$ cat src/rtl/uart_pkg.sv
// Shared UART definitions: parity selection, receiver state encoding and the
// parity helper. The transmitter uses this package too.
package uart_pkg;

  typedef enum logic [1:0] {
    PAR_NONE,
    PAR_EVEN,
    PAR_ODD
  } parity_e;

  typedef enum logic [2:0] {
    S_IDLE,
    S_START,
    S_DATA,
    S_PARITY,
    S_STOP,
    S_BRK_WAIT
  } rx_state_e;

  // Parity bit value a correct transmitter sends for the given data word.
  function automatic logic par_expect(input parity_e p, input logic [7:0] d);
    logic w_x;
    w_x = ^d;
    return (p == PAR_ODD) ? ~w_x : w_x;
  endfunction

endpackage

$ cat src/rtl/uart_sync2.sv
// Two-flop synchronizer for the asynchronous serial line; resets to the
// idle (high) level so reset release never looks like a start bit.
module uart_sync2 (
  input  logic clk,
  input  logic rst_n,
  input  logic d,
  output logic q
);

  logic r_s1;
  logic r_s2;

  always_ff @(posedge clk or negedge rst_n) begin
    if (!rst_n) begin
      r_s1 <= 1'b1;
      r_s2 <= 1'b1;
    end else begin
      r_s1 <= d;
      r_s2 <= r_s1;
    end
  end

  assign q = r_s2;

endmodule

$ cat src/rtl/uart_rx.sv
// UART receiver: mid-bit sampling FSM with a one-deep valid/ready output
// register, parity/frame error flags and an overrun pulse on dropped frames.
//
// state      | meaning
// S_IDLE     | line idle, waiting for rx_s low
// S_START    | half-bit wait, confirm start bit at its centre
// S_DATA     | sample DATA_BITS data bits, LSB first
// S_PARITY   | sample and check the parity bit
// S_STOP     | sample the stop bit, deliver or drop the frame
// S_BRK_WAIT | stop bit was low, wait for the line to return high
module uart_rx
  import uart_pkg::*;
#(
  parameter int      CLKS_PER_BIT = 16,
  parameter int      DATA_BITS    = 8,
  parameter parity_e PARITY       = PAR_NONE
) (
  input  logic                 clk,
  input  logic                 rst_n,
  input  logic                 rx,
  output logic [DATA_BITS-1:0] m_data,
  output logic                 m_valid,
  input  logic                 m_ready,
  output logic                 m_parity_err,
  output logic                 m_frame_err,
  output logic                 overrun,
  output logic                 busy
);

  localparam int            CW      = $clog2(CLKS_PER_BIT);
  localparam int            BW      = $clog2(DATA_BITS);
  localparam logic [CW-1:0] H_M1    = CW'(CLKS_PER_BIT / 2 - 1);
  localparam logic [CW-1:0] BIT_M1  = CW'(CLKS_PER_BIT - 1);
  localparam logic [BW-1:0] BITS_M1 = BW'(DATA_BITS - 1);

  logic                 w_rx_s;
  logic [7:0]           w_shift_pad;

  rx_state_e            r_state;
  logic [CW-1:0]        r_cnt;
  logic [BW-1:0]        r_bit;
  logic [DATA_BITS-1:0] r_shift;
  logic                 r_perr;
  logic [DATA_BITS-1:0] r_data;
  logic                 r_valid;
  logic                 r_perr_o;
  logic                 r_ferr_o;
  logic                 r_overrun;

  uart_sync2 u_sync (
    .clk   (clk),
    .rst_n (rst_n),
    .d     (rx),
    .q     (w_rx_s)
  );

  assign w_shift_pad = 8'(r_shift);

  always_ff @(posedge clk or negedge rst_n) begin
    if (!rst_n) begin
      r_state   <= S_IDLE;
      r_cnt     <= '0;
      r_bit     <= '0;
      r_shift   <= '0;
      r_perr    <= 1'b0;
      r_data    <= '0;
      r_valid   <= 1'b0;
      r_perr_o  <= 1'b0;
      r_ferr_o  <= 1'b0;
      r_overrun <= 1'b0;
    end else begin
      r_overrun <= 1'b0;
      if (r_valid && m_ready) r_valid <= 1'b0;

      case (r_state)
        S_IDLE: begin
          r_cnt <= '0;
          if (!w_rx_s) r_state <= S_START;
        end

        S_START: begin
          if (r_cnt == H_M1) begin
            r_cnt   <= '0;
            r_bit   <= '0;
            r_perr  <= 1'b0;
            r_state <= w_rx_s ? S_IDLE : S_DATA;
          end else begin
            r_cnt <= r_cnt + 1'b1;
          end
        end

        S_DATA: begin
          if (r_cnt == BIT_M1) begin
            r_cnt   <= '0;
            r_shift <= {w_rx_s, r_shift[DATA_BITS-1:1]};
            if (r_bit == BITS_M1) begin
              r_state <= (PARITY == PAR_NONE) ? S_STOP : S_PARITY;
            end else begin
              r_bit <= r_bit + 1'b1;
            end
          end else begin
            r_cnt <= r_cnt + 1'b1;
          end
        end

        S_PARITY: begin
          if (r_cnt == BIT_M1) begin
            r_cnt   <= '0;
            r_perr  <= (w_rx_s != par_expect(PARITY, w_shift_pad));
            r_state <= S_STOP;
          end else begin
            r_cnt <= r_cnt + 1'b1;
          end
        end

        S_STOP: begin
          if (r_cnt == BIT_M1) begin
            r_cnt <= '0;
            // A frame still waiting for the consumer wins; the new one is lost.
            if (!r_valid || m_ready) begin
              r_data   <= r_shift;
              r_perr_o <= r_perr;
              r_ferr_o <= ~w_rx_s;
              r_valid  <= 1'b1;
            end else begin
              r_overrun <= 1'b1;
            end
            r_state <= w_rx_s ? S_IDLE : S_BRK_WAIT;
          end else begin
            r_cnt <= r_cnt + 1'b1;
          end
        end

        S_BRK_WAIT: begin
          r_cnt <= '0;
          if (w_rx_s) r_state <= S_IDLE;
        end

        default: begin
          r_cnt   <= '0;
          r_state <= S_IDLE;
        end
      endcase
    end
  end

  assign m_data       = r_data;
  assign m_valid      = r_valid;
  assign m_parity_err = r_perr_o;
  assign m_frame_err  = r_ferr_o;
  assign overrun      = r_overrun;
  assign busy         = (r_state != S_IDLE);

endmodule

$ cat config.mk
export PLATFORM = ihp-sg13g2
export DESIGN_NAME = uart_rx
export DESIGN_NICKNAME = d
export VERILOG_FILES = /design/src/rtl/uart_pkg.sv /design/src/rtl/uart_sync2.sv /design/src/rtl/uart_rx.sv
export SDC_FILE = /design/constraint.sdc
export NUM_CORES = 1
export LEC_CHECK = 0
export ABC_AREA = 0
export BUFFER_PORTS_ARGS = -buffer_cell sg13g2_buf_4
export CORE_ASPECT_RATIO = 1.25
export CORE_UTILIZATION = 45
export CTS_BUF_LIST = sg13g2_buf_8
export DETAILED_ROUTE_END_ITERATION = 8
export PLACE_DENSITY = 0.64
export RECOVER_POWER = 100
export SYNTH_ARGS = -nofsm -noshare
export SYNTH_HDL_FRONTEND = slang
export SYNTH_SLANG_ARGS = --single-unit
export TNS_END_PERCENT = 50
$ cat constraint.sdc
create_clock -name clk -period 3.2 [get_ports clk]
set_clock_uncertainty 0.2 [all_clocks]
set_input_delay 0.16 -clock clk [delete_from_list [all_inputs] [get_ports clk]]
set_output_delay 0.16 -clock clk [all_outputs]
set_load 0.005 [all_outputs]
$ cat ihp-sg13g2_excerpts/config.mk
# Excerpt of ihp-sg13g2/config.mk
# A value set with ?= is a default, which the design's own settings replace.
export DONT_USE_CELLS += \
sg13g2_lgcp_1 \
sg13g2_sighold \
sg13g2_slgcp_1 \
sg13g2_dfrbp_2
export IO_PLACER_V ?= Metal2
export IO_PLACER_H ?= Metal3
export MIN_ROUTING_LAYER    ?= Metal2
export MAX_ROUTING_LAYER    ?= Metal5
$ cat ihp-sg13g2_excerpts/tech.lef
# Excerpt of ihp-sg13g2/lef/sg13g2_tech.lef
LAYER Metal1
  TYPE ROUTING ;
  DIRECTION HORIZONTAL ;
  PITCH 0.42 ;
  WIDTH 0.16 ;
END Metal1
LAYER Metal2
  TYPE ROUTING ;
  DIRECTION VERTICAL ;
  PITCH 0.48 ;
  WIDTH 0.20 ;
END Metal2
LAYER Metal3
  TYPE ROUTING ;
  DIRECTION HORIZONTAL ;
  PITCH 0.42 ;
  WIDTH 0.20 ;
END Metal3
LAYER Metal4
  TYPE ROUTING ;
  DIRECTION VERTICAL ;
  PITCH 0.48 ;
  WIDTH 0.20 ;
END Metal4
LAYER Metal5
  TYPE ROUTING ;
  DIRECTION HORIZONTAL ;
  PITCH 0.42 ;
  WIDTH 0.20 ;
END Metal5
# Excerpt of ihp-sg13g2/lef/sg13g2_stdcell.lef
SITE CoreSite
  CLASS CORE ;
  SIZE 0.48 BY 3.78 ;
END CoreSite
$ cat ihp-sg13g2_excerpts/setRC.tcl
# Excerpt of ihp-sg13g2/setRC.tcl
# Resistance in kohm and capacitance in pF, per um of wire. Final timing uses extracted values instead.
set_layer_rc -layer Metal2 -resistance 2.53519E-03 -capacitance 1.69121E-04
set_layer_rc -layer Metal3 -resistance 1.54329E-03 -capacitance 1.82832E-04
set_layer_rc -layer Metal4 -resistance 6.31424E-04 -capacitance 1.66454E-04
set_layer_rc -layer Metal5 -resistance 6.84051E-04 -capacitance 8.57431E-05
set_wire_rc -signal -resistance 2.07259E-03 -capacitance 1.73072E-04
set_wire_rc -clock -resistance 2.48603E-03 -capacitance 1.44812E-04
$ cat ihp-sg13g2_excerpts/cells.lib
/* Parts of the Liberty data used for synthesis and timing (excerpt, values as in the source). It
   holds, for a selection of cell families, the type with the most instances after synthesis of run
   1. It also covers part of the worst setup path after synthesis of run 1. Delay tables are given
   for some arcs of that path. Where several tables fit an arc's edges, the slowest sets its delay;
   tables that set no delay on this path are left out. The other tables are samples, cut to their
   first index points. Other cells, attributes and tables are omitted. */
/* ihp-sg13g2/lib/sg13g2_stdcell_typ_1p20V_25C.lib */
library (sg13g2_stdcell_typ_1p20V_25C) {
  delay_model : table_lookup;
  capacitive_load_unit (1,pf);
  leakage_power_unit : "1pW";
  time_unit : "1ns";
  voltage_unit : "1V";
  input_threshold_pct_fall : 50;
  input_threshold_pct_rise : 50;
  nom_temperature : 25;
  nom_voltage : 1.2;
  output_threshold_pct_fall : 50;
  output_threshold_pct_rise : 50;
  slew_lower_threshold_pct_fall : 20;
  slew_lower_threshold_pct_rise : 20;
  slew_upper_threshold_pct_fall : 80;
  slew_upper_threshold_pct_rise : 80;
  operating_conditions (sg13g2_stdcell_typ_1p20V_25C) {
    process : 1;
    temperature : 25;
    voltage : 1.2;
  }
  lu_table_template (TIMING_DELAY_7x7ds1) {
    variable_1 : input_net_transition;
    variable_2 : total_output_net_capacitance;
  }
  power_lut_template (passive_POWER_7x1ds1) {
    variable_1 : input_transition_time;
  }
  cell (sg13g2_buf_8) {
    area : 23.5872;
    pin (X) {
      direction : "output";
      function : "A";
      timing () {
        related_pin : "A";
        timing_sense : positive_unate;
        timing_type : combinational;
        cell_rise (TIMING_DELAY_7x7ds1) {
          index_1 ("0.0186, 0.0966, 0.174, 0.3294, 0.6408, 1.263, 2.5074");
          index_2 ("0.001, 0.1872, 0.312, 0.5184, 0.864, 1.44, 2.4");
          values ( \
            "0.0558704, 0.128711, 0.172578, 0.244419, 0.365035, 0.565099, 0.898737", \
            "0.0936785, 0.167695, 0.211413, 0.283443, 0.403843, 0.604508, 0.938082", \
            "0.118276, 0.194256, 0.23788, 0.309986, 0.430223, 0.630608, 0.964049", \
            "0.153844, 0.234287, 0.277558, 0.348997, 0.468887, 0.668695, 1.00243", \
            "0.202884, 0.292883, 0.335451, 0.406911, 0.526009, 0.725633, 1.05896", \
            "0.269509, 0.377137, 0.419155, 0.489546, 0.608051, 0.806617, 1.13888", \
            "0.359444, 0.487487, 0.536873, 0.606497, 0.725066, 0.923544, 1.25452" \
          );
        }
      }
    }
    pin (A) {
      direction : "input";
      capacitance : 0.00856578;
    }
  }
  cell (sg13g2_dfrbpq_1) {
    area : 48.9888;
    cell_leakage_power : 510.516;
    pin (Q) {
      direction : "output";
      function : "IQ";
      timing () {
        related_pin : "CLK";
        timing_sense : non_unate;
        timing_type : rising_edge;
        cell_rise (TIMING_DELAY_7x7ds1) {
          index_1 ("0.0186, 0.0966, 0.174, 0.3294, 0.6408, 1.263, 2.5074");
          index_2 ("0.001, 0.0234, 0.039, 0.0648, 0.108, 0.18, 0.3");
          values ( \
            "0.156312, 0.221556, 0.264872, 0.336742, 0.456284, 0.655461, 0.98727", \
            "0.193883, 0.259702, 0.303134, 0.374646, 0.494267, 0.693571, 1.02603", \
            "0.219552, 0.28525, 0.328671, 0.400172, 0.519756, 0.718981, 1.05283", \
            "0.258003, 0.323679, 0.367198, 0.438686, 0.558207, 0.75734, 1.0894", \
            "0.313349, 0.378983, 0.422406, 0.494019, 0.613563, 0.812697, 1.14462", \
            "0.389671, 0.455303, 0.498808, 0.570266, 0.689911, 0.889149, 1.22102", \
            "0.492522, 0.55849, 0.601935, 0.673454, 0.793027, 0.992345, 1.32417" \
          );
        }
      }
    }
    pin (CLK) {
      direction : "input";
      capacitance : 0.00276968;
      internal_power () {
        rise_power (passive_POWER_7x1ds1) {
          index_1 ("0.0186, 0.0966");
          values ( \
            "0.0110468, 0.0106605" \
          );
        }
      }
    }
    pin (D) {
      direction : "input";
      capacitance : 0.00141962;
    }
    pin (RESET_B) {
      direction : "input";
      capacitance : 0.00508666;
    }
    ff (IQ,IQN) {
      clear : "RESET_B'";
      clocked_on : "CLK";
      next_state : "D";
    }
  }
  cell (sg13g2_mux2_1) {
    area : 18.144;
    cell_leakage_power : 246.339;
    pin (X) {
      direction : "output";
      function : "(!S*A0)+(S*A1)";
      timing () {
        related_pin : "S";
        timing_sense : negative_unate;
        timing_type : combinational;
        when : "(A0 * !A1)";
        cell_fall (TIMING_DELAY_7x7ds1) {
          index_1 ("0.0186, 0.0966, 0.174, 0.3294, 0.6408, 1.263, 2.5074");
          index_2 ("0.001, 0.0234, 0.039, 0.0648, 0.108, 0.18, 0.3");
          values ( \
            "0.138607, 0.204684, 0.240811, 0.299048, 0.395457, 0.555442, 0.821987", \
            "0.171992, 0.237997, 0.274246, 0.332492, 0.428918, 0.58914, 0.855724", \
            "0.193266, 0.259153, 0.295551, 0.353757, 0.450214, 0.610351, 0.876965", \
            "0.223782, 0.289763, 0.326061, 0.384371, 0.480781, 0.640974, 0.90745", \
            "0.268417, 0.334422, 0.370815, 0.429111, 0.525507, 0.685743, 0.952196", \
            "0.330238, 0.396961, 0.433315, 0.491585, 0.588106, 0.748273, 1.01484", \
            "0.412935, 0.481315, 0.517845, 0.576458, 0.672935, 0.833431, 1.0999" \
          );
        }
      }
    }
    pin (A0) {
      direction : "input";
      capacitance : 0.00278055;
    }
    pin (A1) {
      direction : "input";
      capacitance : 0.00288461;
    }
    pin (S) {
      direction : "input";
      capacitance : 0.00505031;
    }
  }
  cell (sg13g2_o21ai_1) {
    area : 9.072;
    cell_leakage_power : 126.64;
    pin (Y) {
      direction : "output";
      function : "!((A1+A2)*B1)";
    }
    pin (A1) {
      direction : "input";
      capacitance : 0.00337155;
    }
    pin (A2) {
      direction : "input";
      capacitance : 0.0033406;
    }
    pin (B1) {
      direction : "input";
      capacitance : 0.00320963;
    }
  }
  cell (sg13g2_xnor2_1) {
    area : 14.5152;
    cell_leakage_power : 194.767;
    pin (Y) {
      direction : "output";
      function : "!(A^B)";
    }
    pin (A) {
      direction : "input";
      capacitance : 0.00562179;
    }
    pin (B) {
      direction : "input";
      capacitance : 0.00508831;
    }
  }
}
Cells and area after synthesis of run 1, for the excerpt's cell types.
Cells by type: dfrbpq_1 (count 33, area of all instances 1616.6 sq um); mux2_1 (count 19, area of all instances 344.7 sq um); o21ai_1 (count 16, area of all instances 145.2 sq um); xnor2_1 (count 9, area of all instances 130.6 sq um); buf_8 (count 4, area of all instances 94.3 sq um); other types (19) (count 51, area of all instances 455.4 sq um); all cells (count 132, area of all instances 2786.9 sq um).

Cell delays on the worst setup path before layout of run 1. OpenSTA, ideal clock, no wires.

Path type: reg-to-reg. Launch clock arrival: 0.0000 ns.

Arc by arc: dfrbpq_1 (pins CLK -> Q, edge in and out rise -> rise, input transition 0.0000 ns, fanout 5, load capacitance 0.0170 pF, arc delay 0.1938 ns, output arrival 0.1938 ns); nand3_1 (pins B -> Y, edge in and out rise -> fall, input transition 0.0785 ns, fanout 5, load capacitance 0.0177 pF, arc delay 0.1792 ns, output arrival 0.3731 ns); nor2_2 (pins B -> Y, edge in and out fall -> rise, input transition 0.1698 ns, fanout 4, load capacitance 0.0161 pF, arc delay 0.1278 ns, output arrival 0.5008 ns); nand2b_2 (pins B -> Y, edge in and out rise -> fall, input transition 0.1074 ns, fanout 3, load capacitance 0.0114 pF, arc delay 0.0787 ns, output arrival 0.5796 ns); nor2b_2 (pins A -> Y, edge in and out fall -> rise, input transition 0.0609 ns, fanout 1, load capacitance 0.0087 pF, arc delay 0.0662 ns, output arrival 0.6457 ns); buf_8 (pins A -> X, edge in and out rise -> rise, input transition 0.0609 ns, fanout 10, load capacitance 0.0510 pF, arc delay 0.0961 ns, output arrival 0.7418 ns); mux2_1 (pins S -> X, edge in and out rise -> fall, input transition 0.0402 ns, fanout 1, load capacitance 0.0014 pF, arc delay 0.1491 ns, output arrival 0.8909 ns).

Arrival time: 0.8909 ns. Required time: 2.8780 ns. Slack: 1.9870 ns.

==> results.md, run 1 <==
- Top cell type's share of synthesized area: 58.0%
- Post-CTS setup buffers: 0
- # nets final: 170
- CTS sink count: 33
- Number of tapcells: 0
- Syn. warnings: 1
- Final ANT Viol Nets: 0
- Most frequent cell after synthesis: dfrbpq_1
- DRT Pass-1 Iters: 4
- CP Data Required Time: 3.05 ns
- Initial core utilization: 47.8%
- CP max FO: 8
- Max-fanout violation count: 0
- Root buffer cell: buf_8
- Worst Tran Pin Value: 0.246 ns
- Rel. slew slack: 90.2%
- Final slew viol count: 0
- 1st-iter DRT viols: 22
- Seq/Total Area, Yosys: 58.0%
- Sum Neg Setup Slack: 0 ns
- Fill cells: 309
- Critical path class: flip-flop to flip-flop
- Crit path time final: 1.68 ns
- Area delta synth->final: 17.1%
- Worst setup SP type: flip-flop
- Post-CTS sizing: 0
- I/O pin count: 17
- Grt total ovfl: 0
- Cell Rows: 22
- Main area contributors after synthesis: dfrbpq_1, mux2_1, o21ai_1
- Post-route cell area: 3260 µm²
- Vias: 1,037
- Die Y: 123 µm
- Syn Nets: 136
- Global-route wire length before repair: 6470 µm
- Hold Path Class: input port to flip-flop
- Routability cong.: 0.455
- FF/Latch Area: 1620 µm²
- TritonCTS buffer count: 9
- Total core area: 5830 µm²
- Antenna violations before repair: 0
- Synth area leader: dfrbpq_1
- CTS Hold Bufs: 3
- Largest net degree at the start of global routing: 9
- CP Capture Type: flip-flop
- Max VDD drop: 2.55 mV
- DRC violations left: 0
- Max-cap viol count: 0
- Primary FF master, synth: dfrbpq_1
- Die Wd: 105 µm
- Unrepaired setup endpoints after global routing: false
- Wire per inst: 22.5 µm
- Reg clk slew, reported paths: 0.03 ns
- Multi-input gate area: 1040 µm²
- Avg Cell Area, Syn: 21.1 µm²
- Skew-Pair Late Insertion Delay: 0.17 ns
- Static Leak: 0.179 µW
- Status: finished clean
- Fmax achieved: 0.595 GHz
- Arrival time worst endpoint: 1.53 ns
- Count of input and output buffers: 16
- CTS tree: built
- Final hold vios: 0
- Post-placement cell area: 2980 µm²
- Crit share post-route: 52.6%
- Share of layout cells above drive strength 1: 6.43%
- Design Power: 1110 µW
- Final setup fails: 0
- Die area: 13,000 µm²
- Netlist cell types: 24
- Synthesized cell area: 2790 µm²
- H-tree levels: 3
- Post-synthesis cell count: 132
- ANT cells: 0
- Drt total wl: 3850 µm
- Via density: 6.06
- Final HPWL DP: 2790 µm
- P per Cell Area: 340 nW/µm²
- FF+latch count, synth: 33
- Vias in the first global route: 1,089
- Longest Clk Path Bufs: 2
- GR Util All Layers: 4.65%
- Synth cell count leaders: dfrbpq_1, mux2_1, o21ai_1
area by class of cell:
cell class | count | share of cell area (%)
Clock buffer | 9 | 6.50
Clock inverter | 7 | 1.17
Inverter | 4 | 0.667
Multi-Input combinational cell | 91 | 32.0
Sequential cell | 33 | 49.5
Timing Repair Buffer | 27 | 10.2
logic make-up after synthesis:
family	synth area share, %
compound gates	6.57
flops	58.0
buf+inv	4.17
simple gates	13.7
xor+xnor	5.21
mux	12.4
per-layer routing:
| metal | vias to the layer above | GRT usage (%) | wire length (µm) |
|---|---|---|---|
| Metal4 | 0 | 0 | 28 |
| Metal1 | 552 | - | - |
| Metal2 | 477 | 12.0 | 2120 |
| Metal5 | - | 0 | 0 |
| Metal3 | 8 | 7.05 | 1700 |
metrics by stage:
step           hold WS, ns  util [%]  setup slack [ns]  instances
6_report           0.00857      56.0              1.52        171
3_3_place_gp      -0.00831      51.2              1.67        152
4_1_cts            0.00639      56.3              1.64        171
5_1_grt             0.0129      56.0              1.35        171
3_5_place_dp      -0.00749      51.2              1.64        152
2_1_floorplan      -0.0164         -              1.99        132
final timing paths:
path                                 startpoint                     to  slack, ns  depth (start not counted)
setup reg to reg             r_cnt[0]$_DFF_PN0_  m_data[1]$_DFFE_PN0P_       1.52                          6
hold reg to reg            r_bit[2]$_DFFE_PN0P_   r_bit[2]$_DFFE_PN0P_       0.09                          1
setup / recovery             r_cnt[0]$_DFF_PN0_  m_data[1]$_DFFE_PN0P_       1.52                          6
hold / removal                          m_ready      overrun$_DFF_PN0_      0.009                          3
min in group asynchronous                 rst_n     r_cnt[0]$_DFF_PN0_       0.40                          2
max in group asynchronous                 rst_n  m_data[0]$_DFFE_PN0P_       1.86                          4
state kept, by name, summed over array words and instances (netlist names), 3 cells and up:
signal / flops
r_cnt: 4
r_bit: 3
r_state: 3
m_data: 8
r_shift: 8
worst max-delay path, cell delays in order, from the launching register on:
cell and delay, ns:
dfrbpq_1 0.22, nand3_1 0.20, nor2_1 0.23, nand2b_2 0.10, nor2b_1 0.15, buf_1 0.25, mux2_1 0.21
layout by cell type (no fill, tap or decap), drive strengths merged:
| master | netlist | layout |
|---|---|---|
| buf | 4 | 19 |
| dlygate4sd3 | 0 | 3 |
| nand2b | 5 | 5 |
| a22oi | 1 | 1 |
| nor2 | 10 | 10 |
| and3 | 2 | 2 |
| xor2 | 1 | 1 |
| mux2 | 19 | 19 |
| dlygate4sd2 | 0 | 14 |
| nor2b | 4 | 4 |
| nand3b | 2 | 2 |
| a21oi | 3 | 3 |
| nor4 | 1 | 1 |
| or2 | 1 | 1 |
| xnor2 | 9 | 9 |
| nor3 | 2 | 2 |
| o21ai | 16 | 16 |
| inv | 4 | 11 |
| and2 | 2 | 2 |
| nand2 | 9 | 9 |
| dfrbpq | 33 | 33 |
| nand4 | 1 | 1 |
| nand3 | 3 | 3 |
power by group:
part / internal (µW) / switching, µW
clock network: 212 / 117
registers: 620 / 29.8
logic: 61.2 / 68.4
total: 893 / 216
(Power assumes the default switching activity.)
==> inputs of run 2 (changes only) <==
ABC_AREA = 1   (was 0)
PLACE_DENSITY = 0.63   (was 0.64)
clock period = 1.7 ns   (was 3.2 ns; I/O delays follow)
==> results.md, run 2 <==
- Wire per inst: 20.6 µm
- I/O pin count: 17
- Die Wd: 106 µm
- Die Y: 124 µm
- Fmax achieved: 0.652 GHz
- Final slew viol count: 0
- Root buffer cell: buf_8
- Sw Ratio: 22.6%
- CTS Hold Bufs: 4
- Fill cells: 355
- Critical Path Sink: m_frame_err$_DFFE_PN0P_
- Crit path time final: 1.53 ns
- Number of tapcells: 0
- P per Cell Area: 660 nW/µm²
- Antenna violations before repair: 0
- Reg-to-reg endpoint: m_frame_err$_DFFE_PN0P_
- Netlist cell types: 22
- Share of layout cells above drive strength 1: 8.53%
- Critical path class: flip-flop to flip-flop
- Status: finished clean
- Count of input and output buffers: 16
- 1st-iter DRT viols: 70
- Commonest non-fill, non-tap cells in the layout: nand2_1, dfrbpq_1, inv_1
- Routed length on Metal2: 2520 µm
- Synth cell count leaders: nand2_1, dfrbpq_1, o21ai_1
- DRT Pass-1 Iters: 4
- Max-cap viol count: 0
- FF+latch count, synth: 33
- Clock network power share: 28.2%
- Worst Tran Pin Value: 0.358 ns
- Peak per-stage delay on the critical path: 0.39 ns
- Critical Path, Cell by Cell: inv_4 -> nor3_1 -> nand3_1 -> buf_1 -> o21ai_1
- Crit share post-route: 90.2%
- Reg2Reg Depth: 5
- Synth area leader: dfrbpq_1
- Routability cong.: 0.455
- Post-CTS setup buffers: 0
- # nets final: 210
- CP Capture Type: flip-flop
- Final setup margin: 0.167 ns
- Final setup fails: 0
- Reg power frac: 54.9%
- Total core area: 6130 µm²
- Int Power: 1710 µW
- Final HPWL DP: 3250 µm
- Max-fanout violation count: 0
- Initial core utilization: 46.5%
- Avg Cell Area, Syn: 16.9 µm²
- Post-synthesis cell count: 169
- Most frequent cell after synthesis: nand2_1
- Cell Rows: 23
- Syn. warnings: 1
- GR Util All Layers: 5.22%
- Skew-Pair Late Insertion Delay: 0.17 ns
- Vias: 1,200
- R2R setup slack: 0.17 ns
- Post-placement cell area: 3080 µm²
- Place WS: 0.162 ns
- Max VDD drop: 5.00 mV
- Arrival time worst endpoint: 1.36 ns
- Drt total wl: 4340 µm
- TritonCTS buffer count: 9
- Reg clk slew, reported paths: 0.03 ns
- Via density: 5.69
- Worst setup SP type: flip-flop
- Vias in the first global route: 1,203
- Longest Clk Path Bufs: 2
- DRC violations left: 0
- Final hold vios: 0
- Syn Nets: 173
- Die area: 13,200 µm²
- Area delta synth->final: 17.5%
- CP max stage cell: nand3_1
- ANT cells: 0
- Hold Path Class: flip-flop to flip-flop
- Primary FF master, synth: dfrbpq_1
- CP max FO: 8
- CP Data Required Time: 1.53 ns
- Final ANT Viol Nets: 0
- Design Power: 2210 µW
- Comb pwr share: 16.9%
- Seq/Total Area, Yosys: 56.6%
- CTS tree: built
- Switching pwr: 501 µW
- Global-route wire length before repair: 7220 µm
- Top cell type's share of synthesized area: 56.6%
- Post-CTS sizing: 0
- Synthesized cell area: 2850 µm²
- Post-route cell area: 3350 µm²
- Rel. slew slack: 85.7%
- Static Leak: 0.187 µW
- Metal4 routed WL: 115 µm
- Main area contributors after synthesis: dfrbpq_1, nand2_1, o21ai_1
- Most common cell after layout, fill and taps aside: nand2_1
- Worst hold stages: 2
- H-tree levels: 3
- Largest net degree at the start of global routing: 9
- CTS sink count: 33
- Grt total ovfl: 0
- CP Launch Point: r_state[2]$_DFFE_PN0P_
- Worst reg2reg path startpoint: r_state[2]$_DFFE_PN0P_
- Sum Neg Setup Slack: 0 ns
- Metal3 wire length: 1710 µm
- Unrepaired setup endpoints after global routing: false
run 2: cell count changes after synthesis, moves of 4 or more:
cell	previous run	this run
nand2_1	9	35
mux2_1	19	0
inv_1	4	19
o21ai_1	16	26
nand2_2	0	5
buf_8	4	0
nand3_1	3	7
run 2: power by group through the flow:
stage               clock (µW)  combinational [µW]  sequential [µW]
floorplan                    0                 298             1220
global placement             0                 391             1220
detailed placement           0                 403             1230
CTS                        637                 414             1220
global route               675                 433             1220
finish                     623                 374             1220
run 2: cell families (layout without fill, tap and decap cells):
logic type                Yosys count  in the layout  synth area share, %
and+or+nand+nor                    68             68                 19.5
AOI/OAI and AO/OA                  33             33                 11.0
DFF                                33             33                 56.6
buffers and inverters              25             67                 7.37
xor gates and xnor gates            8              8                 4.07
muxes                               2              2                 1.40
run 2: area by class of cell:
type / count / area (µm²) / share of cell area (%)
clock buffers: 9 / 212 / 6.33
repair buffers: 29 / 356 / 10.6
inverters: 22 / 125 / 3.73
clock inverters: 7 / 38.1 / 1.14
flip-flops and latches: 33 / 1620 / 48.2
multi-input cells: 111 / 1010 / 30.0
run 2: layer usage:
metal	global-route usage (%)	up-vias	part of all wire, %
Metal4	0	0	2.6
Metal3	7.96	30	39
Metal2	13.5	522	58
Metal1	-	648	-
Metal5	0	-	0
run 2: how the worst min path moves through the flow:
stage / start / end
6_report: m_data[5]$_DFFE_PN0P_ / m_data[5]$_DFFE_PN0P_
5_1_grt: r_cnt[0]$_DFF_PN0_ / r_cnt[0]$_DFF_PN0_
4_1_cts: r_bit[1]$_DFFE_PN0P_ / r_bit[1]$_DFFE_PN0P_
3_5_place_dp: u_sync.r_s1$_DFF_PN1_ / u_sync.q$_DFF_PN1_
3_3_place_gp: u_sync.r_s1$_DFF_PN1_ / u_sync.q$_DFF_PN1_
2_1_floorplan: rx / u_sync.r_s1$_DFF_PN1_
run 2: per-stage QoR:
step                util, %  hold WS (ns)  cells
floorplan                 -       -0.0642    169
global placement       50.2       -0.0129    191
detailed placement     50.2      -0.00813    191
CTS                    55.3        0.0871    211
global route           54.7         0.104    211
finish                 54.7        0.0820    211
run 2: worst max-delay path: cells and delay by family (launching register included):
family,cells,cell delay (ns)
flops,1,0.20
simple gates,2,0.60
compound gates,1,0.13
buf+inv,2,0.26
==> inputs of run 3 (changes only) <==
==> constraint.sdc (replaced) <==
create_clock -name clk -period 1.7 [get_ports clk]
set_clock_uncertainty 0.2 [all_clocks]
set_input_delay 0.17 -clock clk [delete_from_list [all_inputs] [get_ports clk]]
set_output_delay 0.17 -clock clk [all_outputs]
set_load 0.005 [all_outputs]
==> results.md, run 3 (same netlist as run 2, synthesis figures left out) <==
- Status: finished clean
- Rel. slew slack: 85.8%
- DRT Pass-1 Iters: 4
- Die Wd: 106 µm
- TritonCTS buffer count: 9
- ANT cells: 0
- Number of tapcells: 0
- Drt total wl: 4330 µm
- CTS Hold Bufs: 2
- Worst setup SP type: flip-flop
- CP max FO: 8
- Sum Neg Setup Slack: 0 ns
- Worst Tran Pin Value: 0.357 ns
- DRC violations left: 0
- Buffers plus inverters on the worst setup path: 2
- Reg-to-reg endpoint: m_frame_err$_DFFE_PN0P_
- P per Cell Area: 665 nW/µm²
- H-tree levels: 3
- Area delta synth->final: 16.3%
- Post-CTS sizing: 0
- Initial core utilization: 46.5%
- Max-fanout violation count: 0
- Vias: 1,188
- Most common cell after layout, fill and taps aside: nand2_1
- Grt total ovfl: 0
- Post-CTS setup buffers: 0
- Multi-input gate area: 1010 µm²
- Hold Path Class: input port to flip-flop
- Worst reg2reg path startpoint: r_state[2]$_DFFE_PN0P_
- CP max stage cell: nand3_1
- Skew-Pair Late Insertion Delay: 0.17 ns
- Critical Path Sink: m_frame_err$_DFFE_PN0P_
- Critical path class: flip-flop to flip-flop
- Unrepaired setup endpoints after global routing: false
- Die Y: 124 µm
- Max VDD drop: 5.00 mV
- Fmax achieved: 0.652 GHz
- WHS: 0.0370 ns
- Static Leak: 0.189 µW
- Root buffer cell: buf_8
- I/O pin count: 17
- Reg clk slew, reported paths: 0.03 ns
- CP Data Required Time: 1.53 ns
- Vias in the first global route: 1,193
- Levels on crit path: 5
- Kind of cell adding the most delay to the critical path: simple AND/OR/NAND/NOR gates
- Crit path time final: 1.53 ns
- Final slew viol count: 0
- Max-cap viol count: 0
- Final hold vios: 0
- # nets final: 208
- FF/Latch Area: 1620 µm²
- Reg2Reg Depth: 5
- GR Util All Layers: 5.19%
- Final HPWL DP: 3250 µm
- Routability cong.: 0.455
- Final setup fails: 0
- 1st-iter DRT viols: 68
- Arrival time worst endpoint: 1.36 ns
- Largest net degree at the start of global routing: 9
- Final ANT Viol Nets: 0
- CP Launch Point: r_state[2]$_DFFE_PN0P_
- CTS tree: built
- R2R setup slack: 0.17 ns
- Count of input and output buffers: 16
- Commonest non-fill, non-tap cells in the layout: nand2_1, dfrbpq_1, inv_1
- Antenna violations before repair: 0
- Share of layout cells above drive strength 1: 8.61%
- Peak per-stage delay on the critical path: 0.39 ns
- Via density: 5.68
- Wire per inst: 20.7 µm
- Fill cells: 357
- Critical Path, Cell by Cell: inv_4 -> nor3_1 -> nand3_1 -> buf_1 -> o21ai_1
- Cell Rows: 23
- Total core area: 6130 µm²
- Die area: 13,200 µm²
- Longest Clk Path Bufs: 2
- CTS sink count: 33
- Global-route wire length before repair: 7170 µm
- Crit share post-route: 90.2%
- CP Capture Type: flip-flop
[run 3: per-layer routing]
layer	GRT usage, %	wire [µm]
Metal5	0	0
Metal4	0	115
Metal3	7.91	1700
Metal2	13.4	2510
[run 3: area by class of cell]
cell class                 count  share of cell area [%]
clock buffer                   9                    6.39
clock inverter                 7                    1.15
inverter                      22                    3.77
multi-input combinational    111                    30.3
sequential                    33                    48.7
timing repair buffer          27                    9.73
[run 3: how the worst min path moves through the flow]
stage,from,end,slack [ns],cells past startpoint
floorplan,u_sync.r_s1$_DFF_PN1_,u_sync.q$_DFF_PN1_,-0.02,0
global placement,u_sync.r_s1$_DFF_PN1_,u_sync.q$_DFF_PN1_,-0.01,0
detailed placement,u_sync.r_s1$_DFF_PN1_,u_sync.q$_DFF_PN1_,-0.008,0
CTS,rst_n,m_data[4]$_DFFE_PN0P_,0.007,1
global route,m_ready,overrun$_DFF_PN0_,0.05,3
finish,m_ready,overrun$_DFF_PN0_,0.04,3
[run 3: where the power goes]
part	total, µW	internal (µW)	switching [µW]
logic	371	134	237
clock network	623	400	223
registers	1220	1170	40.8
[run 3: worst min-delay path, stage by stage]
cell and delay, ns:
buf_4 0.06, nand2b_1 0.09, nor2_1 0.05
[run 3: metrics by stage]
| stage | instance area [µm²] | std cells | setup slack (ns) | utilization, % | total power [µW] |
|---|---|---|---|---|---|
| 2_1_floorplan | 2850 | 169 | 0.565 | - | 1520 |
| 3_3_place_gp | 3080 | 191 | 0.250 | 50.2 | 1610 |
| 3_5_place_dp | 3080 | 191 | 0.162 | 50.2 | 1630 |
| 4_1_cts | 3360 | 209 | 0.149 | 54.8 | 2270 |
| 5_1_grt | 3320 | 209 | 0.0217 | 54.1 | 2330 |
| 6_report | 3320 | 209 | 0.167 | 54.1 | 2210 |
